This run uses the ASAP7 PDK with modified .lib files. The gates' delay, capacitance and power values were changed, so the results differ from those of the original ASAP7. The other PDK files (.lef, .gds, wire RC) are unchanged.

--- config.mk ---
export PLATFORM = asap7
export DESIGN_NAME = multicycle_ctrl_flat
export DESIGN_NICKNAME = d
export VERILOG_FILES = /design/src/rtl/multicycle_ctrl_if.sv /design/src/rtl/multicycle_ctrl.sv /design/src/flat_wrapper.sv
export SDC_FILE = /design/constraint.sdc
export NUM_CORES = 1
export LEC_CHECK = 0
export BUFFER_PORTS_ARGS = -buffer_cell BUFx3_ASAP7_75t_R
export CORE_MARGIN = 2
export CORE_UTILIZATION = 54
export CORNER = WC
export CTS_CLUSTER_DIAMETER = 10
export CTS_CLUSTER_SIZE = 10
export DETAILED_ROUTE_END_ITERATION = 7
export GPL_ROUTABILITY_DRIVEN = 0
export PLACE_DENSITY_LB_ADDON = 0.05
export SETUP_SLACK_MARGIN = 40.0
export SLEW_MARGIN = 20
export SYNTH_ARGS = -nofsm -noshare
export SYNTH_HDL_FRONTEND = slang
export SYNTH_SLANG_ARGS = --single-unit
export WC_NLDM_LIB_FILES = /design/modified/asap7sc7p5t_AO_RVT_SS_nldm_211120.lib /design/modified/asap7sc7p5t_INVBUF_RVT_SS_nldm_220122.lib /design/modified/asap7sc7p5t_OA_RVT_SS_nldm_211120.lib /design/modified/asap7sc7p5t_SIMPLE_RVT_SS_nldm_211120.lib /design/modified/asap7sc7p5t_SEQ_RVT_SS_nldm_220123.lib
--- constraint.sdc ---
# times in ps, capacitances in fF
create_clock -name clk -period 630 [get_ports clk]
set_clock_uncertainty 15 [all_clocks]
set_input_delay 31.5 -clock clk [delete_from_list [all_inputs] [get_ports clk]]
set_output_delay 31.5 -clock clk [all_outputs]
set_load 10 [all_outputs]
--- src/rtl/multicycle_ctrl_if.sv ---
// Control/status bundle between the multicycle controller and its datapath/memory.
// master = controller side, slave = datapath + unified memory side.
interface multicycle_ctrl_if #(
    parameter int CNT_W = 32
);
    logic [5:0]       OpCode;
    logic [5:0]       func;
    logic             zero;
    logic             overflow;
    logic             mem_ready;

    logic             mem_req;
    logic             MemWrite;
    logic             IRWrite;
    logic             PCWrite;
    logic [2:0]       npc_src;
    logic             RegWrite;
    logic [1:0]       RegDst;
    logic [1:0]       WbSel;
    logic             ALUSrc;
    logic [2:0]       ALUop;
    logic [1:0]       Extop;
    logic             EPCWrite;
    logic [1:0]       exc_code;
    logic             mem_timeout;
    logic [2:0]       state;
    logic [CNT_W-1:0] retired;

    modport master (
        input  OpCode, func, zero, overflow, mem_ready,
        output mem_req, MemWrite, IRWrite, PCWrite, npc_src, RegWrite, RegDst,
               WbSel, ALUSrc, ALUop, Extop, EPCWrite, exc_code, mem_timeout,
               state, retired
    );

    modport slave (
        output OpCode, func, zero, overflow, mem_ready,
        input  mem_req, MemWrite, IRWrite, PCWrite, npc_src, RegWrite, RegDst,
               WbSel, ALUSrc, ALUop, Extop, EPCWrite, exc_code, mem_timeout,
               state, retired
    );
endinterface

--- src/rtl/multicycle_ctrl.sv ---
// Multi-cycle IF/ID/EXE/MEM/WB control FSM for the MIPS-subset core with memory
// handshake, retire counter and timeout. Define MC_EXCEPTION_EN to enable traps.
module multicycle_ctrl #(
    parameter int MEM_TIMEOUT = 16,
    parameter int TO_W        = 5,
    parameter int CNT_W       = 32
) (
    input  logic              clk,
    input  logic              reset,
    multicycle_ctrl_if.master bus
);

`ifdef MC_EXCEPTION_EN
    localparam bit EXC_EN = 1'b1;
`else
    localparam bit EXC_EN = 1'b0;
`endif

    typedef enum logic [2:0] {
        S_IF  = 3'd0,
        S_ID  = 3'd1,
        S_EXE = 3'd2,
        S_MEM = 3'd3,
        S_WB  = 3'd4,
        S_EXC = 3'd5
    } state_t;

    state_t           state_q, state_d;
    logic [TO_W-1:0]  to_cnt_q, to_cnt_d;
    logic [CNT_W-1:0] retired_q, retired_d;
    logic [1:0]       exc_code_q, exc_code_d;

    logic is_r, is_add, is_addu, is_sub, is_subu, is_slt, is_jr;
    logic is_ori, is_lui, is_lw, is_sw, is_beq, is_j, is_jal, is_addi;
    logic is_valid, ovf_op;

    assign is_r    = (bus.OpCode == 6'b000000);
    assign is_add  = is_r && (bus.func == 6'b100000);
    assign is_addu = is_r && (bus.func == 6'b100001);
    assign is_sub  = is_r && (bus.func == 6'b100010);
    assign is_subu = is_r && (bus.func == 6'b100011);
    assign is_slt  = is_r && (bus.func == 6'b101010);
    assign is_jr   = is_r && (bus.func == 6'b001000);
    assign is_ori  = (bus.OpCode == 6'b001101);
    assign is_lui  = (bus.OpCode == 6'b001111);
    assign is_lw   = (bus.OpCode == 6'b100011);
    assign is_sw   = (bus.OpCode == 6'b101011);
    assign is_beq  = (bus.OpCode == 6'b000100);
    assign is_j    = (bus.OpCode == 6'b000010);
    assign is_jal  = (bus.OpCode == 6'b000011);
    assign is_addi = (bus.OpCode == 6'b001000);

    assign is_valid = is_add | is_addu | is_sub | is_subu | is_slt | is_jr |
                      is_ori | is_lui | is_lw | is_sw | is_beq | is_j | is_jal | is_addi;
    assign ovf_op   = is_add | is_sub | is_addi;

    logic       mem_req, mem_write, ir_write, pc_write, reg_write;
    logic       alu_src, epc_write, waiting, to_expire;
    logic [2:0] npc_src, alu_op;
    logic [1:0] reg_dst, wb_sel, ext_op;

    // Expiry is judged in the same cycle as mem_ready, so a late ready still wins.
    assign waiting   = ((state_q == S_IF) || (state_q == S_MEM)) && !bus.mem_ready;
    assign to_expire = waiting && (to_cnt_q == TO_W'(MEM_TIMEOUT - 1));

    always_comb begin
        state_d    = state_q;
        exc_code_d = exc_code_q;
        retired_d  = retired_q;
        to_cnt_d   = (waiting && !to_expire) ? to_cnt_q + TO_W'(1) : '0;
        mem_req    = 1'b0;
        mem_write  = 1'b0;
        ir_write   = 1'b0;
        pc_write   = 1'b0;
        npc_src    = 3'd0;
        reg_write  = 1'b0;
        reg_dst    = 2'd0;
        wb_sel     = 2'd0;
        alu_src    = 1'b0;
        alu_op     = 3'd0;
        ext_op     = 2'd0;
        epc_write  = 1'b0;

        case (state_q)
            S_IF: begin
                mem_req = 1'b1;
                if (bus.mem_ready) begin
                    ir_write = 1'b1;
                    pc_write = 1'b1;
                    state_d  = S_ID;
                end else if (EXC_EN && to_expire) begin
                    state_d    = S_EXC;
                    exc_code_d = 2'd2;
                end
            end
            S_ID: begin
                if (is_j) begin
                    pc_write = 1'b1;
                    npc_src  = 3'd2;
                    state_d  = S_IF;
                end else if (is_jal) begin
                    pc_write  = 1'b1;
                    npc_src   = 3'd2;
                    reg_write = 1'b1;
                    reg_dst   = 2'd2;
                    wb_sel    = 2'd2;
                    state_d   = S_IF;
                end else if (!is_valid) begin
                    if (EXC_EN) begin
                        state_d    = S_EXC;
                        exc_code_d = 2'd3;
                    end else begin
                        state_d = S_IF;
                    end
                end else begin
                    state_d = S_EXE;
                end
            end
            S_EXE: begin
                alu_src = !is_r && !is_beq;
                if (is_ori)                           ext_op = 2'd0;
                else if (is_lui)                      ext_op = 2'd2;
                else                                  ext_op = 2'd1;
                if (is_sub || is_subu || is_beq)      alu_op = 3'd1;
                else if (is_slt)                      alu_op = 3'd3;
                else if (is_ori)                      alu_op = 3'd2;
                else if (is_lui)                      alu_op = 3'd4;
                else                                  alu_op = 3'd0;

                if (is_beq) begin
                    pc_write = bus.zero;
                    npc_src  = 3'd1;
                    state_d  = S_IF;
                end else if (is_jr) begin
                    pc_write = 1'b1;
                    npc_src  = 3'd3;
                    state_d  = S_IF;
                end else if (EXC_EN && ovf_op && bus.overflow) begin
                    state_d    = S_EXC;
                    exc_code_d = 2'd1;
                end else if (is_lw || is_sw) begin
                    state_d = S_MEM;
                end else begin
                    state_d = S_WB;
                end
            end
            S_MEM: begin
                mem_req   = 1'b1;
                mem_write = is_sw;
                if (bus.mem_ready) begin
                    state_d = is_sw ? S_IF : S_WB;
                end else if (EXC_EN && to_expire) begin
                    state_d    = S_EXC;
                    exc_code_d = 2'd2;
                end
            end
            S_WB: begin
                reg_write = 1'b1;
                reg_dst   = is_r ? 2'd1 : 2'd0;
                wb_sel    = is_lw ? 2'd1 : 2'd0;
                state_d   = S_IF;
            end
            S_EXC: begin
                epc_write = 1'b1;
                pc_write  = 1'b1;
                npc_src   = 3'd4;
                state_d   = S_IF;
            end
            default: state_d = S_IF;
        endcase

        // Exception entry/exit does not retire an instruction.
        if ((state_q != S_IF) && (state_q != S_EXC) && (state_d == S_IF))
            retired_d = retired_q + CNT_W'(1);
    end

    always_ff @(posedge clk or posedge reset) begin
        if (reset) begin
            state_q    <= S_IF;
            to_cnt_q   <= '0;
            retired_q  <= '0;
            exc_code_q <= 2'd0;
        end else begin
            state_q    <= state_d;
            to_cnt_q   <= to_cnt_d;
            retired_q  <= retired_d;
            exc_code_q <= exc_code_d;
        end
    end

    // Strobes are forced low combinationally so nothing fires while reset is held.
    assign bus.mem_req     = mem_req   && !reset;
    assign bus.MemWrite    = mem_write && !reset;
    assign bus.IRWrite     = ir_write  && !reset;
    assign bus.PCWrite     = pc_write  && !reset;
    assign bus.RegWrite    = reg_write && !reset;
    assign bus.ALUSrc      = alu_src   && !reset;
    assign bus.EPCWrite    = epc_write && !reset;
    assign bus.mem_timeout = to_expire && !reset;
    assign bus.npc_src     = reset ? 3'd0 : npc_src;
    assign bus.ALUop       = reset ? 3'd0 : alu_op;
    assign bus.RegDst      = reset ? 2'd0 : reg_dst;
    assign bus.WbSel       = reset ? 2'd0 : wb_sel;
    assign bus.Extop       = reset ? 2'd0 : ext_op;
    assign bus.exc_code    = EXC_EN ? exc_code_q : 2'd0;
    assign bus.state       = state_q;
    assign bus.retired     = retired_q;

endmodule

--- src/flat_wrapper.sv ---
// flat-port wrapper written by rule: the top's interface ports become plain ports
module multicycle_ctrl_flat 
#(
    parameter int MEM_TIMEOUT = 16,
    parameter int TO_W        = 5,
    parameter int CNT_W       = 32
)
  (clk, reset, bus_OpCode, bus_func, bus_zero, bus_overflow, bus_mem_ready, bus_mem_req, bus_MemWrite, bus_IRWrite, bus_PCWrite, bus_npc_src, bus_RegWrite, bus_RegDst, bus_WbSel, bus_ALUSrc, bus_ALUop, bus_Extop, bus_EPCWrite, bus_exc_code, bus_mem_timeout, bus_state, bus_retired);
  multicycle_ctrl_if #(.CNT_W(CNT_W)) bus_i ();
  input  logic clk;
  input  logic reset;
  input wire logic [$bits(bus_i.OpCode)-1:0] bus_OpCode;
  input wire logic [$bits(bus_i.func)-1:0] bus_func;
  input wire logic [$bits(bus_i.zero)-1:0] bus_zero;
  input wire logic [$bits(bus_i.overflow)-1:0] bus_overflow;
  input wire logic [$bits(bus_i.mem_ready)-1:0] bus_mem_ready;
  output wire logic [$bits(bus_i.mem_req)-1:0] bus_mem_req;
  output wire logic [$bits(bus_i.MemWrite)-1:0] bus_MemWrite;
  output wire logic [$bits(bus_i.IRWrite)-1:0] bus_IRWrite;
  output wire logic [$bits(bus_i.PCWrite)-1:0] bus_PCWrite;
  output wire logic [$bits(bus_i.npc_src)-1:0] bus_npc_src;
  output wire logic [$bits(bus_i.RegWrite)-1:0] bus_RegWrite;
  output wire logic [$bits(bus_i.RegDst)-1:0] bus_RegDst;
  output wire logic [$bits(bus_i.WbSel)-1:0] bus_WbSel;
  output wire logic [$bits(bus_i.ALUSrc)-1:0] bus_ALUSrc;
  output wire logic [$bits(bus_i.ALUop)-1:0] bus_ALUop;
  output wire logic [$bits(bus_i.Extop)-1:0] bus_Extop;
  output wire logic [$bits(bus_i.EPCWrite)-1:0] bus_EPCWrite;
  output wire logic [$bits(bus_i.exc_code)-1:0] bus_exc_code;
  output wire logic [$bits(bus_i.mem_timeout)-1:0] bus_mem_timeout;
  output wire logic [$bits(bus_i.state)-1:0] bus_state;
  output wire logic [$bits(bus_i.retired)-1:0] bus_retired;
  assign bus_i.OpCode = bus_OpCode;
  assign bus_i.func = bus_func;
  assign bus_i.zero = bus_zero;
  assign bus_i.overflow = bus_overflow;
  assign bus_i.mem_ready = bus_mem_ready;
  assign bus_mem_req = bus_i.mem_req;
  assign bus_MemWrite = bus_i.MemWrite;
  assign bus_IRWrite = bus_i.IRWrite;
  assign bus_PCWrite = bus_i.PCWrite;
  assign bus_npc_src = bus_i.npc_src;
  assign bus_RegWrite = bus_i.RegWrite;
  assign bus_RegDst = bus_i.RegDst;
  assign bus_WbSel = bus_i.WbSel;
  assign bus_ALUSrc = bus_i.ALUSrc;
  assign bus_ALUop = bus_i.ALUop;
  assign bus_Extop = bus_i.Extop;
  assign bus_EPCWrite = bus_i.EPCWrite;
  assign bus_exc_code = bus_i.exc_code;
  assign bus_mem_timeout = bus_i.mem_timeout;
  assign bus_state = bus_i.state;
  assign bus_retired = bus_i.retired;
  multicycle_ctrl #(.MEM_TIMEOUT(MEM_TIMEOUT), .TO_W(TO_W), .CNT_W(CNT_W)) u_core (.clk(clk), .reset(reset), .bus(bus_i));
endmodule
--- asap7_excerpts/config.mk ---
# From asap7/config.mk (excerpt)
# A value set with ?= is a default, which the design's own settings replace.
export DONT_USE_CELLS          = *x1p*_ASAP7* *xp*_ASAP7*
export DONT_USE_CELLS          += SDF* ICG*
export IO_PLACER_H             ?= M4
export IO_PLACER_V             ?= M5
export PLACE_DENSITY ?= 0.60
export MIN_ROUTING_LAYER       ?= M2
export MIN_CLK_ROUTING_LAYER   ?= M4
export MAX_ROUTING_LAYER       ?= M7
--- asap7_excerpts/tech.lef ---
# From asap7/lef/asap7_tech_1x_201209.lef (excerpt)
LAYER M2
  TYPE ROUTING ;
  DIRECTION HORIZONTAL ;
  WIDTH 0.018 ;
  PITCH 0.045 0.036 ;
END M2
LAYER M3
  TYPE ROUTING ;
  DIRECTION VERTICAL ;
  PITCH 0.036 ;
  WIDTH 0.018 ;
END M3
LAYER M4
  TYPE ROUTING ;
  DIRECTION HORIZONTAL ;
  PITCH 0.048 ;
  WIDTH 0.024 ;
END M4
LAYER M5
  TYPE ROUTING ;
  DIRECTION VERTICAL ;
  PITCH 0.048 ;
  WIDTH 0.024 ;
END M5
LAYER M6
  TYPE ROUTING ;
  DIRECTION HORIZONTAL ;
  PITCH 0.064 ;
  WIDTH 0.032 ;
END M6
LAYER M7
  TYPE ROUTING ;
  DIRECTION VERTICAL ;
  PITCH 0.064 ;
  WIDTH 0.032 ;
  TYPE ROUTING ;
  DIRECTION VERTICAL ;
END M7
# From asap7/lef/asap7sc7p5t_28_R_1x_220121a.lef (excerpt)
SITE asap7sc7p5t
  CLASS CORE ;
  SIZE 0.054 BY 0.270 ;
END asap7sc7p5t
--- asap7_excerpts/setRC.tcl ---
# From asap7/setRC.tcl (excerpt)
# Resistance in kohm and capacitance in fF, per um of wire. Final timing uses extracted values instead.
set_layer_rc -layer M2 -resistance 4.62311E-02 -capacitance 1.84542E-01
set_layer_rc -layer M3 -resistance 3.63251E-02 -capacitance 1.53955E-01
set_layer_rc -layer M4 -resistance 2.03083E-02 -capacitance 1.89434E-01
set_layer_rc -layer M5 -resistance 1.93005E-02 -capacitance 1.71593E-01
set_layer_rc -layer M6 -resistance 1.18619E-02 -capacitance 1.76146E-01
set_layer_rc -layer M7 -resistance 1.25311E-02 -capacitance 1.47030E-01
set_wire_rc -signal -resistance 3.23151E-02 -capacitance 1.73323E-01
set_wire_rc -clock -resistance 5.13971E-02 -capacitance 1.44549E-01
--- asap7_excerpts/modified/cells.lib ---
/* modified .lib: these are not the original PDK's values */
/* Excerpt of the modified library that the flow read. Cells: for some kinds of gate, the type with
   the most total area after synthesis of run 1. Some cells of the worst setup path after synthesis
   of run 1 are included. Some of that path's arcs have their delay table, with only the index
   points near the path's slews and loads. Of an arc's conditions, only those that set its delay on
   the path are kept. Further tables are examples, with their first few index points only. Units and
   nominal conditions, the same in each file, are given once. Other cells, attributes and tables are
   omitted. */
/* /design/modified/asap7sc7p5t_AO_RVT_SS_nldm_211120.lib (modified) */
library (asap7sc7p5t_AO_RVT_SS_nldm_211120) {
  delay_model : table_lookup;
  capacitive_load_unit (1,ff);
  leakage_power_unit : "1pW";
  time_unit : "1ps";
  voltage_unit : "1V";
  nom_voltage : 0.63;
  lu_table_template (delay_template_7x7_x1) {
    variable_1 : input_net_transition;
    variable_2 : total_output_net_capacitance;
  }
  cell (AO21x1_ASAP7_75t_R) {
    area : 0.08748;
    leakage_power () {
      value : 1436.01;
    }
    pin (Y) {
      direction : output;
      function : "(A1 * A2) + (B)";
      timing () {
        related_pin : "B";
        timing_sense : positive_unate;
        timing_type : combinational;
        when : "(!A1 * A2)";
        cell_fall (delay_template_7x7_x1) {
          index_1 ("5, 10, 20, 40, 80");
          index_2 ("0.72, 1.44, 2.88");
          values ( \
            "37.5527, 43.1141, 52.6348", \
            "39.0678, 44.6137, 54.1342", \
            "41.8808, 47.4406, 56.9611", \
            "47.5289, 53.0915, 62.6424", \
            "55.6802, 61.646, 71.6034" \
          );
        }
      }
    }
    pin (A1) {
      direction : input;
      capacitance : 0.375589;
      rise_capacitance : 0.375589;
      fall_capacitance : 0.370154;
    }
    pin (A2) {
      direction : input;
      capacitance : 0.385624;
      rise_capacitance : 0.38545;
      fall_capacitance : 0.385624;
    }
    pin (B) {
      direction : input;
      capacitance : 0.386273;
      rise_capacitance : 0.383499;
      fall_capacitance : 0.386273;
    }
  }
}
/* /design/modified/asap7sc7p5t_INVBUF_RVT_SS_nldm_220122.lib (modified) */
library (asap7sc7p5t_INVBUF_RVT_SS_nldm_211120) {
  lu_table_template (delay_template_7x7_x1) {
    variable_1 : input_net_transition;
    variable_2 : total_output_net_capacitance;
  }
  power_lut_template (power_template_7x7_x1) {
    variable_1 : input_transition_time;
    variable_2 : total_output_net_capacitance;
  }
  cell (BUFx2_ASAP7_75t_R) {
    area : 0.0729;
    leakage_power () {
      value : 1376.71;
    }
    pin (Y) {
      direction : output;
      function : "A";
      timing () {
        related_pin : "A";
        timing_sense : positive_unate;
        timing_type : combinational;
        cell_rise (delay_template_7x7_x1) {
          index_1 ("10, 20, 40");
          index_2 ("2.88, 5.76");
          values ( \
            "24.3517, 31.7138", \
            "27.0812, 34.5267", \
            "32.3368, 39.7893" \
          );
        }
      }
    }
    pin (A) {
      direction : input;
      capacitance : 0.41533;
      rise_capacitance : 0.41533;
      fall_capacitance : 0.415227;
    }
  }
  cell (INVx1_ASAP7_75t_R) {
    area : 0.04374;
    leakage_power () {
      value : 544.512;
    }
    pin (Y) {
      direction : output;
      function : "!A";
      timing () {
        related_pin : "A";
        timing_sense : negative_unate;
        timing_type : combinational;
        cell_fall (delay_template_7x7_x1) {
          index_1 ("20, 40");
          index_2 ("11.52, 23.04");
          values ( \
            "50.1881, 92.3605", \
            "55.9575, 98.0415" \
          );
        }
      }
      internal_power () {
        related_pin : "A";
        rise_power (power_template_7x7_x1) {
          index_1 ("5, 10");
          index_2 ("0.72, 1.44, 2.88");
          values ( \
            "0.084373, 0.0856755, 0.0866014", \
            "0.0819611, 0.0838176, 0.0849091" \
          );
        }
      }
    }
    pin (A) {
      direction : input;
      capacitance : 0.416712;
      rise_capacitance : 0.416712;
      fall_capacitance : 0.416241;
    }
  }
}
/* /design/modified/asap7sc7p5t_OA_RVT_SS_nldm_211120.lib (modified) */
library (asap7sc7p5t_OA_RVT_SS_nldm_211120) {
  lu_table_template (delay_template_7x7_x1) {
    variable_1 : input_net_transition;
    variable_2 : total_output_net_capacitance;
  }
  cell (OA21x2_ASAP7_75t_R) {
    area : 0.10206;
    pin (Y) {
      direction : output;
      function : "(A1 * B) + (A2 * B)";
      timing () {
        related_pin : "B";
        timing_sense : positive_unate;
        timing_type : combinational;
        when : "(A1 * !A2)";
        cell_rise (delay_template_7x7_x1) {
          index_1 ("20, 40");
          index_2 ("1.44, 2.88");
          values ( \
            "47.5713, 55.3929", \
            "54.2531, 62.0702" \
          );
        }
      }
    }
    pin (A1) {
      direction : input;
      capacitance : 0.389884;
      rise_capacitance : 0.386332;
      fall_capacitance : 0.389884;
    }
    pin (A2) {
      direction : input;
      capacitance : 0.412622;
      rise_capacitance : 0.412622;
      fall_capacitance : 0.41203;
    }
    pin (B) {
      direction : input;
      capacitance : 0.404022;
      rise_capacitance : 0.404022;
      fall_capacitance : 0.399416;
    }
  }
  cell (OAI21x1_ASAP7_75t_R) {
    area : 0.11664;
    leakage_power () {
      value : 1508.28;
    }
    pin (Y) {
      direction : output;
      function : "(!A1 * !A2) + (!B)";
    }
    pin (A1) {
      direction : input;
      capacitance : 0.781462;
      rise_capacitance : 0.781462;
      fall_capacitance : 0.774045;
    }
    pin (A2) {
      direction : input;
      capacitance : 0.664519;
      rise_capacitance : 0.664519;
      fall_capacitance : 0.663099;
    }
    pin (B) {
      direction : input;
      capacitance : 0.887346;
      rise_capacitance : 0.886646;
      fall_capacitance : 0.887346;
    }
  }
}
/* /design/modified/asap7sc7p5t_SIMPLE_RVT_SS_nldm_211120.lib (modified) */
library (asap7sc7p5t_SIMPLE_RVT_SS_nldm_211120) {
  lu_table_template (delay_template_7x7_x1) {
    variable_1 : input_net_transition;
    variable_2 : total_output_net_capacitance;
  }
  power_lut_template (power_template_7x7_x1) {
    variable_1 : input_transition_time;
    variable_2 : total_output_net_capacitance;
  }
  cell (AND3x1_ASAP7_75t_R) {
    area : 0.08748;
    leakage_power () {
      value : 1055.46;
    }
    pin (Y) {
      direction : output;
      function : "(A * B * C)";
      timing () {
        related_pin : "A";
        timing_sense : positive_unate;
        timing_type : combinational;
        cell_fall (delay_template_7x7_x1) {
          index_1 ("40, 80, 160");
          index_2 ("0.72, 1.44");
          values ( \
            "29.3199, 33.1518", \
            "36.2844, 40.3319", \
            "45.0045, 49.3833" \
          );
        }
      }
    }
    pin (A) {
      direction : input;
      capacitance : 0.504775;
      rise_capacitance : 0.503282;
      fall_capacitance : 0.504775;
    }
    pin (B) {
      direction : input;
      capacitance : 0.470242;
      rise_capacitance : 0.470242;
      fall_capacitance : 0.461825;
    }
    pin (C) {
      direction : input;
      capacitance : 0.469516;
      rise_capacitance : 0.469516;
      fall_capacitance : 0.459472;
    }
  }
  cell (NAND2x1_ASAP7_75t_R) {
    area : 0.08748;
    leakage_power () {
      value : 1009.7;
    }
    pin (Y) {
      direction : output;
      function : "(!A) + (!B)";
      timing () {
        related_pin : "A";
        timing_sense : negative_unate;
        timing_type : combinational;
        cell_rise (delay_template_7x7_x1) {
          index_1 ("5, 10, 20");
          index_2 ("0.72, 1.44, 2.88");
          values ( \
            "17.9645, 23.6608, 34.8133", \
            "19.9377, 25.6829, 36.8818", \
            "24.1834, 29.8938, 41.093" \
          );
        }
      }
    }
    pin (A) {
      direction : input;
      capacitance : 0.73067;
      rise_capacitance : 0.73067;
      fall_capacitance : 0.705012;
    }
    pin (B) {
      direction : input;
      capacitance : 0.730311;
      rise_capacitance : 0.730238;
      fall_capacitance : 0.730311;
    }
  }
  cell (NOR2x1_ASAP7_75t_R) {
    area : 0.08748;
    leakage_power () {
      value : 1433.68;
    }
    pin (Y) {
      direction : output;
      function : "(!A * !B)";
      timing () {
        related_pin : "A";
        timing_sense : negative_unate;
        timing_type : combinational;
        cell_rise (delay_template_7x7_x1) {
          index_1 ("5, 10, 20");
          index_2 ("0.72, 1.44, 2.88");
          values ( \
            "13.8053, 18.4089, 27.5156", \
            "15.421, 20.0588, 29.2029", \
            "18.2182, 22.8906, 32.0904" \
          );
        }
      }
    }
    pin (A) {
      direction : input;
      capacitance : 0.855587;
      rise_capacitance : 0.830914;
      fall_capacitance : 0.855587;
    }
    pin (B) {
      direction : input;
      capacitance : 0.869645;
      rise_capacitance : 0.869645;
      fall_capacitance : 0.868077;
    }
  }
  cell (OR3x1_ASAP7_75t_R) {
    area : 0.08748;
    leakage_power () {
      value : 733.061;
    }
    pin (Y) {
      direction : output;
      function : "(A) + (B) + (C)";
      timing () {
        related_pin : "A";
        timing_sense : positive_unate;
        timing_type : combinational;
        cell_fall (delay_template_7x7_x1) {
          index_1 ("10, 20, 40");
          index_2 ("2.88, 5.76");
          values ( \
            "51.6827, 66.0877", \
            "53.728, 68.1537", \
            "58.8566, 73.2791" \
          );
        }
      }
    }
    pin (A) {
      direction : input;
      capacitance : 0.406392;
      rise_capacitance : 0.406392;
      fall_capacitance : 0.405845;
    }
    pin (B) {
      direction : input;
      capacitance : 0.378068;
      rise_capacitance : 0.373189;
      fall_capacitance : 0.378068;
    }
    pin (C) {
      direction : input;
      capacitance : 0.378454;
      rise_capacitance : 0.371843;
      fall_capacitance : 0.378454;
    }
  }
  cell (TIEHIx1_ASAP7_75t_R) {
    area : 0.04374;
    leakage_power () {
      value : 1.24137;
    }
    pin (H) {
      direction : output;
      function : "1";
    }
  }
  cell (XNOR2x2_ASAP7_75t_R) {
    area : 0.16038;
    leakage_power () {
      value : 1705.58;
    }
    pin (Y) {
      direction : output;
      function : "(A * B) + (!A * !B)";
      timing () {
        related_pin : "A";
        timing_sense : positive_unate;
        timing_type : combinational;
        when : "B";
        cell_rise (delay_template_7x7_x1) {
          index_1 ("5, 10, 20");
          index_2 ("1.44, 2.88");
          values ( \
            "27.392, 32.4472", \
            "28.5288, 33.5858", \
            "30.7693, 35.817" \
          );
        }
      }
      internal_power () {
        related_pin : "B";
        when : "!A";
        rise_power (power_template_7x7_x1) {
          index_1 ("5, 10, 20");
          index_2 ("1.44, 2.88");
          values ( \
            "0.500995, 0.508143", \
            "0.496411, 0.503408", \
            "0.491889, 0.498927" \
          );
        }
      }
    }
    pin (A) {
      direction : input;
      capacitance : 0.631534;
      rise_capacitance : 0.630964;
      fall_capacitance : 0.631534;
    }
    pin (B) {
      direction : input;
      capacitance : 0.601154;
      rise_capacitance : 0.601154;
      fall_capacitance : 0.541554;
    }
  }
}
/* /design/modified/asap7sc7p5t_SEQ_RVT_SS_nldm_220123.lib (modified) */
library (asap7sc7p5t_SEQ_RVT_SS_nldm_220123) {
  lu_table_template (delay_template_7x7) {
    variable_1 : input_net_transition;
    variable_2 : total_output_net_capacitance;
  }
  power_lut_template (passive_power_template_7x1) {
    variable_1 : input_transition_time;
  }
  cell (DFFASRHQNx1_ASAP7_75t_R) {
    area : 0.37908;
    leakage_power () {
      value : 4164.57;
    }
    pin (QN) {
      direction : output;
      function : "IQN";
      timing () {
        related_pin : "CLK";
        timing_sense : non_unate;
        timing_type : rising_edge;
        cell_rise (delay_template_7x7) {
          index_1 ("5, 10");
          index_2 ("0.72, 1.44");
          values ( \
            "65.6077, 72.6815", \
            "67.2102, 74.2968" \
          );
        }
      }
    }
    pin (CLK) {
      direction : input;
      capacitance : 0.303787;
      rise_capacitance : 0.303787;
      fall_capacitance : 0.303377;
      internal_power () {
        when : "(!D * !RESETN * !SETN * !QN)";
        rise_power (passive_power_template_7x1) {
          index_1 ("5, 10");
          values ( \
            "0.201655, 0.200161" \
          );
        }
      }
    }
    pin (D) {
      direction : input;
      capacitance : 0.369468;
      rise_capacitance : 0.369468;
      fall_capacitance : 0.365185;
    }
    pin (RESETN) {
      direction : input;
      capacitance : 0.492817;
      rise_capacitance : 0.492817;
      fall_capacitance : 0.490746;
    }
    pin (SETN) {
      direction : input;
      capacitance : 0.718487;
      rise_capacitance : 0.718487;
      fall_capacitance : 0.71813;
    }
    ff (IQN,IQNN) {
      clear : "!SETN";
      clocked_on : "CLK";
      next_state : "!D";
      preset : "!RESETN";
    }
  }
}
The following results are with the modified .lib, not the original.
# Cells and area after synthesis of run 1, for the excerpt's cell types
[synth_cell_usage]
columns = ["lib_cell", "n", "area_um2"]
rows = [
  ["DFFASRHQNx1", 40, 15.163],
  ["XNOR2x2", 17, 2.726],
  ["INVx1", 54, 2.362],
  ["OR3x1", 24, 2.100],
  ["AND3x1", 18, 1.575],
  ["BUFx2", 15, 1.094],
  ["OAI21x1", 8, 0.933],
  ["OA21x2", 7, 0.714],
  ["NAND2x1", 8, 0.700],
  ["NOR2x1", 8, 0.700],
  ["AO21x1", 6, 0.525],
  ["TIEHIx1", 1, 0.044],
  ["other types (17)", 70, 7.975],
  ["all cells", 276, 36.610],
]

# Worst setup path after synthesis of run 1, arc by arc
# OpenSTA, ideal clock, no wires.
[synth_launch]
path_type = "reg-to-reg"
launch_clock_arrival_ps = 0.0
[synth_arcs]
columns = ["lib_cell", "arc", "edges", "in_slew_ps", "load_cap_fF", "cell_delay_ps"]
rows = [
  ["DFFASRHQNx1", "CLK->QN", "rise->rise", 0.0, 0.42, 61.0],
  ["BUFx2", "A->Y", "rise->rise", 21.8, 4.91, 32.8],
  ["INVx1", "A->Y", "rise->fall", 31.2, 12.61, 57.4],
  ["AND3x1", "A->Y", "fall->fall", 96.4, 0.75, 38.2],
  ["OA211x2", "B->Y", "fall->fall", 14.5, 0.39, 69.2],
  ["AO21x1", "B->Y", "fall->fall", 25.8, 0.92, 45.1],
  ["BUFx6f", "A->Y", "fall->fall", 20.7, 0.75, 20.4],
  ["AO21x1", "B->Y", "fall->fall", 6.8, 1.54, 44.3],
  ["OR3x1", "A->Y", "fall->fall", 27.7, 3.61, 59.3],
  ["BUFx6f", "A->Y", "fall->fall", 43.4, 5.12, 30.2],
  ["OAI21x1", "A2->Y", "fall->rise", 12.9, 0.40, 20.4],
  ["OA21x2", "B->Y", "rise->rise", 34.6, 0.48, 47.3],
  ["BUFx3", "A->Y", "rise->rise", 17.5, 0.37, 18.0],
]
[synth_capture]
arrival_time_ps = 543.6
t_required_ps = 587.1
setup_slack_ps = 43.4

The following results are with the modified .lib, not the original.
==> impl_summary.md, run 1 <==
Status
The flow ran to the end, and the final reports show no timing, DRC or antenna violations.

Worst setup path
The critical path class is flip-flop to flip-flop. The number of buffers and inverters on the critical path is 0. The arrival time at the worst endpoint is 587 ps. In this run the critical register-to-register path is captured at u_core.bus.retired[19]$_DFFE_PP0P_. The startpoint of the most critical register-to-register path is u_core.bus.retired[2]$_DFFE_PP0P_. The slack of the worst reg-to-reg path is 58 ps. In this design, the largest share of critical-path delay is due to simple AND/OR/NAND/NOR gates. The kind of capture point of the worst setup path is a flip-flop. The maximum single-stage delay on the critical path is roughly 94 ps.

For the worst setup path, the data required time is 644 ps. The total stage count of the critical path is 7. The number of cells on the worst reg-to-reg path is 7. The largest driver fanout on the critical path is 15. For this design, the slowest cell found on the critical path is DFFASRHQNx1. The signal on the critical path passes through OR4x1 > OR3x1 > OR5x1 > OR5x1 > OR3x2 > OR3x1 > XNOR2x2. The worst setup path is launched from a flip-flop.

STA
Setup repair after global routing left no endpoint under its margin. The worst hold margin is 1.00 ps. The measured slew at the worst slew-check pin is 105 ps. The count of final max-slew check failures was 0. Setup violations remaining at the end of the flow were counted as 0. Timing would allow up to 1750 MHz. The final sum of negative setup slack is 0 ps.

The normalized max-slew margin is 67.1%. The count of endpoints failing hold in the final timing report is 0. The final critical delay including setup and external delays is between 500 and 600 ps.

The final cycle utilization of the critical path is 90.8%.

Synthesis
The share of the synthesized area in compound gates (AO/OA/AOI/OAI) is about 8.2%. The warning count from the yosys run is 1. The prevailing post-synth register cell is DFFASRHQNx1. By area the synthesized netlist is led by DFFASRHQNx1 (41%), XNOR2x2 (7.4%), INVx1 (6.5%). The cell accounting for the most synthesized area is DFFASRHQNx1. The synthesized netlist contains 29 unique library cells. After Yosys synthesis, XOR and XNOR cells account for 12.2% of the synthesized area. The commonest cells after synthesis are INVx1 (54), DFFASRHQNx1 (40), OR3x1 (24), AND3x1 (18), XNOR2x2 (17).

The top cell type's share of synthesized area is 41.4%. By instance count, the leading cell after synthesis is INVx1. The share of the Yosys chip area taken by registers is 41.4%. Dividing the synthesized area by the synthesized cell count gives 0.133 um^2. After synthesis, the largest family of logic cells by area is simple AND/OR/NAND/NOR gates.

The share of async-settable or async-resettable flops after synthesis is 100%. The adder-cell share of the synthesized area is 0%. In this run, synthesis produced a sequential element count of 40. The synthesized area is 36.6 um^2.

After Yosys synthesis, and, or, nand and nor cells account for roughly 27% of the synthesized area. The post-synthesis instance total is 276.

Floorplan
The floorplan step set the die height to about 12 um. The horizontal die dimension is approximately 12 um. The standard-cell row count is 29. The I/O pin total is 74. The area of the core is 63.8 um^2. The overall die area is 150 um^2. The initial utilization of the core area, before any placement, comes to a little under three fifths.

Hold path
In this run the most critical hold path is launched from bus_mem_ready. The path class of the tightest hold or removal check is input port to flip-flop. The worst hold path was traced through 3 stages. The worst hold path terminates at u_core.bus.state[0]$_DFF_PP0_.

Place
The HPWL after detailed placement is 599 um. In this run the cell area measured after placement is 45.0 um^2. Input and output buffers added on the ports amount to 70.

GRT
Entering global routing, the biggest net connects 39 pins. For this run the aggregate overflow at the end of global routing stands at 0. The number of global-route vias before repair came to roughly 2500. The overall fraction of global-route tracks in use is 5.92%. The wire length of the first global-routing pass is 1.18 mm.

Clock tree
The clock latency on the worst-skew pair is ~55 ps. The sink count of the clock tree is 40. TritonCTS built the clock tree. The clock-pin slew on the worst setup and hold paths is around 35 ps. The clock root buffer master is BUFx2. In this run, CTS created clock tree buffers numbering 5.

The deepest clock path buffer count is 2. The deepest level of the CTS H-tree is 2.

Power and ir drop
The leakage power of the design is 434 nW. The maximum vdd drop is 1.60 mV. The power density over the cells is 3960 nW/um^2.

Routing
The average routed wire per standard cell is 1.66 um. The M4 routed wirelength is 72 um. The first routing iteration left 54 violations. The detailed router placed roughly 2700 vias in this run. For this run, design rule violations remaining after detail routing come to 0.

The detailed router put a total of 251 um of wire on M2. The first TritonRoute pass finished after 2 iterations. The routed length on M3 is ~370 um. The total detailed-routing wirelength is 735 um. The detail-routed via count per cell is slightly above 6. Once detail routing completed, the nets flagged for antenna violations numbered 0.

Cells and area
The number of inserted diodes is 0. Of the cells placed in the final design, the portion with a size suffix greater than 1 is 36.0%. From synthesis to final layout, the design area changed by 26.1%. For this run, the post-layout net count is roughly 400. Counting the fill cells in the layout gives 361. The final instance area is 46.2 um^2.

Flow run
Max-cap violations in this run came to 0.
flip-flops by register name, indices dropped and copies added (netlist names):
name	flops
u_core.bus.state	3
u_core.bus.retired	32
u_core.to_cnt_q	5
routing by layer:
metal,vias up,part of all wire (%),GRT usage (%)
M5,0,4.9,1.91
M4,52,9.8,2.84
M1,1050,-,-
M2,1427,34,11.9
M6,0,0,0
M3,161,51,12.2
M7,-,0,0
layout by cell type, fill, tap and decap left out:
| cell | instances |
|---|---|
| OA22x2 | 1 |
| AOI221x1 | 1 |
| OR3x1 | 23 |
| DFFASRHQNx1 | 40 |
| XNOR2x2 | 17 |
| AND3x1 | 18 |
| OA21x2 | 7 |
| XNOR2x1 | 9 |
| AOI21x1 | 2 |
| AND4x1 | 7 |
| AND5x1 | 1 |
| OR3x2 | 1 |
| NOR2x1 | 8 |
| AO22x1 | 1 |
| XOR2x2 | 1 |
| NAND2x1 | 8 |
| INVx1 | 54 |
| OR2x2 | 7 |
| OR5x1 | 6 |
| NAND3x1 | 1 |
| AO21x1 | 6 |
| OR4x1 | 12 |
| BUFx6f | 1 |
| OA211x2 | 1 |
| TIELOx1 | 2 |
| OAI21x1 | 8 |
| BUFx2 | 8 |
| TIEHIx1 | 40 |
| BUFx3 | 79 |
| AND2x2 | 15 |
| INVx4 | 1 |
cell type report:
| class | count | area (um^2) | share of cell area, % |
|---|---|---|---|
| multi-input combinational | 161 | 17.4 | 37.7 |
| sequential | 40 | 15.2 | 32.8 |
| timing repair buffer | 82 | 7.13 | 15.4 |
| inverter | 54 | 2.36 | 5.12 |
| tie | 42 | 1.84 | 3.98 |
| tap | 58 | 1.69 | 3.66 |
| clock buffer | 6 | 0.510 | 1.11 |
| clock inverter | 1 | 0.0875 | 0.189 |
worst max path at each step:
stage	from	end
2_1_floorplan	u_core.bus.state[0]$_DFF_PP0_	u_core.bus.retired[17]$_DFFE_PP0P_
3_3_place_gp	u_core.bus.retired[2]$_DFFE_PP0P_	u_core.bus.retired[30]$_DFFE_PP0P_
3_5_place_dp	u_core.bus.retired[2]$_DFFE_PP0P_	u_core.bus.retired[30]$_DFFE_PP0P_
4_1_cts	u_core.bus.retired[2]$_DFFE_PP0P_	u_core.bus.retired[19]$_DFFE_PP0P_
5_1_grt	u_core.bus.retired[2]$_DFFE_PP0P_	u_core.bus.retired[19]$_DFFE_PP0P_
6_report	u_core.bus.retired[2]$_DFFE_PP0P_	u_core.bus.retired[19]$_DFFE_PP0P_
cells by family after synthesis:
group	Yosys count
buffers and inverters	73
other	2
flip-flops	40
AO/OA/AOI/OAI	27
XOR/XNOR	27
AND/OR/NAND/NOR	107
repair_timing:
| action | CTS | global route |
|---|---|---|
| setup buffers | 0 | 4 |
| endpoints found under the hold margin | 6 | 0 |
| hold buffers | 3 | 0 |
| pin swaps | 0 | 1 |
| setup endpoints to repair | 3 | 3 |
| resized for setup | 1 | 0 |
power by group:
group	internal [mW]	total (mW)	leakage (nW)	switching, mW
logic	0.0413	0.0929	321	0.0512
registers	0.0565	0.0634	106	0.00680
clock network	0.0114	0.0263	6.60	0.0149
total	0.109	0.183	434	0.0729
stage by stage:
stage | util [%] | setup slack (ps) | power [mW] | std cells
2_1_floorplan | - | 43.4 | 0.135 | 316
3_3_place_gp | 70.5 | 48.9 | 0.155 | 430
3_5_place_dp | 70.5 | 42.5 | 0.155 | 430
4_1_cts | 71.8 | 52.7 | 0.181 | 440
5_1_grt | 72.3 | 40.6 | 0.189 | 444
6_report | 72.3 | 57.8 | 0.183 | 444
worst min-delay path, cell delays in order:
cell	delay, ps
BUFx2	15
BUFx3	21
AOI221x1	25
(Power assumes the default switching activity.)
==> inputs of run 2 (changes only) <==
==> constraint.sdc (replaced) <==
# times in ps, capacitances in fF
create_clock -name clk -period 560 [get_ports clk]
set_clock_uncertainty 15 [all_clocks]
set_input_delay 28 -clock clk [delete_from_list [all_inputs] [get_ports clk]]
set_output_delay 28 -clock clk [all_outputs]
set_load 10 [all_outputs]
The following results are with the modified .lib, not the original.
==> impl_summary.md, run 2 (synthesis results as in run 1) <==
Clock tree
The post-cts resize count was 0 (was 1). The clock root buffer master is BUFx2 (unchanged). The clock-pin slew on the worst setup and hold paths was 34 ps (was 35 ps). The CTS tree is done (unchanged). The clock latency on the worst-skew pair was 55 ps (about the same). The sink count of the clock tree was 40 (unchanged).

The deepest level of the CTS H-tree is 2 (unchanged). The deepest clock path buffer count is 2 (unchanged). The number of buffers added by the clock tree synthesis step is 5 (unchanged).

Status
Run status: completed (unchanged).

GRT
The total congestion overflow was 0 (unchanged). The pin count of the biggest net entering global routing was 43 (was 39). The overall fraction of global-route tracks in use is 6.12% (was 5.92%). The wire length of the first global-routing pass is 1.22 mm (was 1.18 mm). The number of global-route vias before repair was 2547 (was 2475).

Routing
The DRC violation count after routing is 0 (unchanged). The average routed wire per standard cell is 1.66 um (about the same). The total detailed-routing wirelength is 740 um (was 735 um). The total iterations of the first detailed-routing run is 3 (was 2). The iteration-0 DRC count of the detailed router is 70 (was 54).

The detail-routed via count per cell is 5.97 (was 6.06). The number of nets with antenna violations after routing came to 0 (unchanged). The routed length on M3 is 378 um (was 374 um). The via count is 2670 (was 2690).

The M4 routed wirelength is 76 um (was 72 um). The M2 layer wirelength in the final routing is 253 um (was 251 um).

Cells and area
The number of inserted diodes is 0 (unchanged). The number of flip-flops under the largest register name is 32 (unchanged). The leading cell type in the layout, fill and taps excluded is BUFx3 (unchanged). The final instance area is 46.6 um^2 (was 46.2 um^2). Commonest non-fill, non-tap cells in the layout: BUFx3 (82), INVx1 (52), DFFASRHQNx1 (40), TIEHIx1 (40), OR3x1 (24) (was BUFx3 (79), INVx1 (54), DFFASRHQNx1 (40), TIEHIx1 (40), OR3x1 (23)).

The layout overhead on the synthesized area came to 27.2% (was 26.1%). The share of post-route cells with drive strength above 1 came to 36.8% (was 36.0%). The number of nets in the final layout came to 406 (was 403).

Floorplan
The I/O pin total is 74 (unchanged). The effective utilization at floorplan is 57.3% (unchanged). The y dimension of the die is 12.2 um (unchanged). The standard-cell row count was 29 (unchanged). The overall die area is 150 um^2 (unchanged). The horizontal die dimension came to 12.2 um (unchanged). The area of the core is 63.8 um^2 (unchanged).

Power and ir drop
The maximum vdd drop was 1.33 mV (was 1.60 mV). The power density over the cells is 4430 nW/um^2 (was 3960 nW/um^2). The leakage power of the design came to 444 nW (was 434 nW). The total power draw came to 0.206 mW (was 0.183 mW).

Worst setup path
The kind of capture point of the worst setup path is a flip-flop (unchanged). The critical path launch point type is a flip-flop (unchanged). The largest driver fanout on the critical path is 15 (unchanged).

The required time at the worst-slack endpoint was 573 ps (was 644 ps). The critical path class is flip-flop to flip-flop (unchanged). The arrival time at the worst endpoint is 555 ps (was 587 ps).

Place
The number of buffers added on ports is 70 (unchanged). The post-placement cell area is 45.4 um^2 (was 45.0 um^2). The half-perimeter wire length after detailed placement is 614 um (was 599 um). The setup slack at placement is 18.3 ps (was 42.5 ps).

STA
The measured slew at the worst slew-check pin came to 114 ps (was 105 ps). The final sum of negative setup slack was 0 ps (unchanged). The final critical delay including setup and external delays came to 542 ps (was 572 ps).

The count of endpoints failing hold in the final timing report was 0 (unchanged). The worst setup slack after layout is 18.2 ps (was 57.8 ps). The final cycle utilization of the critical path came to 96.7% (was 90.8%).

The worst hold margin came to 0.355 ps (was 1.00 ps). The normalized max-slew margin was 64.5% (was 67.1%). The maximum operating frequency was 1850 MHz (was 1750 MHz). RSZ-0062 raised after global routing: yes (was no). The number of setup violations in the final report is 0 (unchanged). The count of final max-slew check failures is 0 (unchanged).

Hold path
The worst min-delay path class is input port to async pin (was input port to flip-flop).

Flow run
The max-capacitance violation count is 0 (unchanged).
run 2: cell count changes in the layout (fill, tap and decap cells not counted):
| cell | delta |
|---|---|
| BUFx2 | -1 |
| BUFx6f | +1 |
| INVx1 | -2 |
| INVx3 | +1 |
| INVx4 | +1 |
| OR3x1 | +1 |
| OR3x2 | -1 |
| BUFx3 | +3 |
run 2: timing repair:
action / CTS / global route
pin swaps: 4 / 6
setup buffers: 4 / 1
hold buffers: 2 / 0
setup endpoints to repair: 15 / 16
cloned: 0 / 0
hold endpoints to repair: 1 / 0
run 2: area by class of cell:
cell class                 count  area, um^2
clock inverter                 1      0.0875
tie                           42        1.84
multi-input combinational    161        17.4
inverter                      54        2.43
tap                           58        1.69
fill                         388        17.3
clock buffer                   6       0.510
timing repair buffer          85        7.46
sequential                    40        15.2
run 2: stage by stage:
step	cells	util, %
finish	447	72.9
floorplan	316	-
detailed placement	433	71.1
CTS	446	72.8
global route	447	72.9
global placement	433	71.1
run 2: report_power, final:
part	leakage, nW	internal [mW]	switching, mW
combinational	331	0.0473	0.0585
clock	6.60	0.0128	0.0165
sequential	106	0.0636	0.00708
total	444	0.124	0.0821
run 2: metal layers:
layer	GRT usage, %	vias up	part of all wire [%]
M7	0	-	0
M6	0	0	0
M5	1.69	0	4.3
M4	2.68	48	10
M3	12.8	166	51
M2	12.4	1400	34
M1	-	1056	-
run 2: path summary, 6_finish.rpt:
| check | from | depth (start not counted) | end | slack (ps) |
|---|---|---|---|---|
| setup / recovery | u_core.bus.retired[0]$_DFFE_PP0P_ | 8 | u_core.bus.retired[19]$_DFFE_PP0P_ | 18 |
| hold / removal | reset | 3 | u_core.bus.retired[19]$_DFFE_PP0P_ | 0.4 |
| setup reg to reg | u_core.bus.retired[0]$_DFFE_PP0P_ | 8 | u_core.bus.retired[19]$_DFFE_PP0P_ | 18 |
| hold reg to reg | u_core.bus.retired[31]$_DFFE_PP0P_ | 2 | u_core.bus.retired[31]$_DFFE_PP0P_ | 61 |
| max in group asynchronous | reset | 3 | u_core.bus.retired[7]$_DFFE_PP0P_ | 491 |
| min in group clk | bus_OpCode[4] | 3 | u_core.bus.state[0]$_DFF_PP0_ | 7 |
run 2: critical path: stages, from the launching register on:
cell         delay [ps]
DFFASRHQNx1          90
OR4x1                56
OR3x1                44
OR5x1                83
OR5x1                71
OR3x1                45
BUFx6f               26
OR3x1                45
XNOR2x2              37
==> inputs of run 3 (changes only) <==
--- a/config.mk
+++ b/config.mk
@@ -13,9 +13,9 @@
 export CTS_CLUSTER_SIZE = 10
 export DETAILED_ROUTE_END_ITERATION = 7
 export GPL_ROUTABILITY_DRIVEN = 0
+export GPL_TIMING_DRIVEN = 0
 export PLACE_DENSITY_LB_ADDON = 0.05
 export SETUP_SLACK_MARGIN = 40.0
-export SLEW_MARGIN = 20
 export SYNTH_ARGS = -nofsm -noshare
 export SYNTH_HDL_FRONTEND = slang
 export SYNTH_SLANG_ARGS = --single-unit
The following results are with the modified .lib, not the original.
==> impl_summary.md, run 3 (synthesis results as in run 1) <==
Routing
The M4 routed wirelength was 80 um (was 76 um). The M2 layer wirelength in the final routing came to 255 um (was 253 um). The total iterations of the first detailed-routing run is 2 (was 3). The iteration-0 DRC count of the detailed router was 75 (was 70). The via count came to 2881 (was 2670). The detail-routed via count per cell was 6.08 (was 5.97). The number of nets with antenna violations after routing is 0 (unchanged).

The routed length on M3 came to 414 um (was 378 um). The average routed wire per standard cell is 1.65 um (was 1.66 um). The total detailed-routing wirelength was 782 um (was 740 um).

The DRC violation count after routing is 0 (unchanged).

Cells and area
The leading cell type in the layout, fill and taps excluded is BUFx3 (unchanged). The number of inserted diodes is 0 (unchanged). The post-layout utilization of the core is 78.0% (was 72.9%). The number of flip-flops under the largest register name came to 32 (unchanged). The filler-free cell count of the finished design is 474 (was 447). The number of nets in the final layout was 432 (was 406).

Commonest non-fill, non-tap cells in the layout: BUFx3 (85), INVx1 (52), DFFASRHQNx1 (40), TIEHIx1 (40), OR3x1 (23) (was BUFx3 (82), INVx1 (52), DFFASRHQNx1 (40), TIEHIx1 (40), OR3x1 (24)). The share of post-route cells with drive strength above 1 was 41.1% (was 36.8%). The layout overhead on the synthesized area is 36.0% (was 27.2%).

Worst setup path
The number of cells on the worst reg-to-reg path is 9 (was 8). Worst path cell trace: OR4x1 > OR3x1 > OR5x1 > OR5x1 > OR3x2 > BUFx6f > OAI21x1 > OA21x2 > BUFx3 (was OR4x1 > OR3x1 > OR5x1 > OR5x1 > OR3x1 > BUFx6f > OR3x1 > XNOR2x2). The critical register-to-register path endpoint is u_core.bus.retired[17]$_DFFE_PP0P_ (was u_core.bus.retired[19]$_DFFE_PP0P_). The most common cell type on the critical path is OR5x1 (was OR3x1). The critical path class is flip-flop to flip-flop (unchanged). The slack of the worst reg-to-reg path is 16 ps (was 18 ps). The critical path launch point type is a flip-flop (unchanged). The kind of capture point of the worst setup path is a flip-flop (unchanged). The library cell contributing the largest single delay on the critical path is DFFASRHQNx1 (unchanged). The arrival time at the worst endpoint was 559 ps (was 555 ps). The required time at the worst-slack endpoint is 575 ps (was 573 ps).

The maximum single-stage delay on the critical path is 85 ps (was 90 ps). The startpoint of the most critical register-to-register path is u_core.bus.retired[2]$_DFFE_PP0P_ (was u_core.bus.retired[0]$_DFFE_PP0P_). The largest driver fanout on the critical path was 3 (was 15).

Place
The number of buffers added on ports was 69 (was 70). The half-perimeter wire length after detailed placement is 633 um (was 614 um). The placed instance count came to 446 (was 433). The setup slack at placement is -37.7 ps (was 18.3 ps).

STA
The final critical delay including setup and external delays came to 544 ps (was 542 ps). The number of setup violations in the final report is 0 (unchanged). The worst setup slack after layout is 16.0 ps (was 18.2 ps).

The maximum operating frequency is 1840 MHz (was 1850 MHz). The count of final max-slew check failures was 0 (unchanged). The final cycle utilization of the critical path is 97.1% (was 96.7%).

The measured slew at the worst slew-check pin came to 84.7 ps (was 114 ps). The final sum of negative setup slack was 0 ps (unchanged). The worst hold margin is 5.41 ps (was 0.355 ps). RSZ-0062 raised after global routing: yes (unchanged).

The normalized max-slew margin is 73.5% (was 64.5%). The count of endpoints failing hold in the final timing report came to 0 (unchanged).

Status
Run status: completed (unchanged).

Floorplan
The y dimension of the die was 12.2 um (unchanged). The I/O pin total is 74 (unchanged). The effective utilization at floorplan is 57.3% (unchanged).

The overall die area came to 150 um^2 (unchanged). The horizontal die dimension came to 12.2 um (unchanged). The area of the core came to 63.8 um^2 (unchanged). The standard-cell row count is 29 (unchanged).

Clock tree
The deepest level of the CTS H-tree was 2 (unchanged). The clock root buffer master is BUFx2 (unchanged). The sink count of the clock tree came to 40 (unchanged).

The number of buffers added by the clock tree synthesis step is 5 (unchanged). The clock-pin slew on the worst setup and hold paths is 36 ps (was 34 ps). The deepest clock path buffer count is 2 (unchanged). The CTS tree is done (unchanged).

The clock latency on the worst-skew pair is 56 ps (was 55 ps).

GRT
The wire length of the first global-routing pass was 1.27 mm (was 1.22 mm). The overall fraction of global-route tracks in use is 6.30% (was 6.12%). The pin count of the biggest net entering global routing was 15 (was 43). The number of global-route vias before repair came to 2684 (was 2547).

The total congestion overflow came to 0 (unchanged).

Flow run
The max-capacitance violation count was 0 (unchanged).

Power and ir drop
The maximum vdd drop came to 1.82 mV (was 1.33 mV). The power density over the cells is 4670 nW/um^2 (was 4430 nW/um^2). The leakage power of the design is 502 nW (was 444 nW).

Hold path
The worst min-delay path class is input port to async pin (unchanged).
run 3: where the power goes:
| group | leakage (nW) | internal, mW | switching [mW] |
|---|---|---|---|
| Combinational | 382 | 0.0545 | 0.0602 |
| Sequential | 106 | 0.0636 | 0.00662 |
| Clock | 13.9 | 0.0297 | 0.0171 |
run 3: area by class of cell:
class / instances / area [um^2]
Timing Repair Buffer: 92 / 8.28
Fill cell: 346 / 14.1
Multi-Input combinational cell: 161 / 17.4
Tap cell: 58 / 1.69
Tie cell: 42 / 1.84
Sequential cell: 40 / 15.2
Buffer: 19 / 1.90
Clock inverter: 1 / 0.0729
Clock buffer: 7 / 0.977
Inverter: 54 / 2.46
run 3: worst max path at each step:
stage                                                  from                                 end  slack [ps]  cells past startpoint
after CTS                 u_core.bus.retired[3]$_DFFE_PP0P_  u_core.bus.retired[17]$_DFFE_PP0P_          11                      9
after floorplan           u_core.bus.retired[2]$_DFFE_PP0P_  u_core.bus.retired[17]$_DFFE_PP0P_           7                      9
after detailed placement                      bus_OpCode[0]  u_core.bus.retired[17]$_DFFE_PP0P_         -38                     12
after global placement                        bus_OpCode[3]  u_core.bus.retired[17]$_DFFE_PP0P_         -36                     12
final                     u_core.bus.retired[2]$_DFFE_PP0P_  u_core.bus.retired[17]$_DFFE_PP0P_          16                      9
after global routing      u_core.bus.retired[0]$_DFFE_PP0P_  u_core.bus.retired[17]$_DFFE_PP0P_           3                      9
run 3: critical path, delay by kind of cell, from the launching register on:
family	cells	cell delay, ps
AO/OA/AOI/OAI	2	67
buffers and inverters	2	42
flip-flops	1	85
AND/OR/NAND/NOR	5	310
run 3: metrics by stage:
stage / total power [mW] / instance area [um^2]
3_5_place_dp: 0.178 / 46.8
3_3_place_gp: 0.176 / 46.3
2_1_floorplan: 0.154 / 38.6
6_report: 0.232 / 49.8
4_1_cts: 0.230 / 49.0
5_1_grt: 0.240 / 49.8
run 3: repair_timing:
item | 4_1_cts | 5_1_grt
resized for setup | 4 | 3
hold buffers | 4 | 0
endpoints found under the setup margin | 21 | 19
pin swaps | 14 | 8
endpoints found under the hold margin | 9 | 0
gates cloned | 0 | 0
setup buffers | 8 | 8
run 3: metal layers:
layer | GRT usage [%] | up-vias | share of wire (%)
M7 | 0 | - | 0
M6 | 0 | 0 | 0
M5 | 1.88 | 0 | 4.2
M4 | 2.73 | 49 | 10
M3 | 13.6 | 177 | 53
M2 | 12.3 | 1549 | 33
M1 | - | 1106 | -
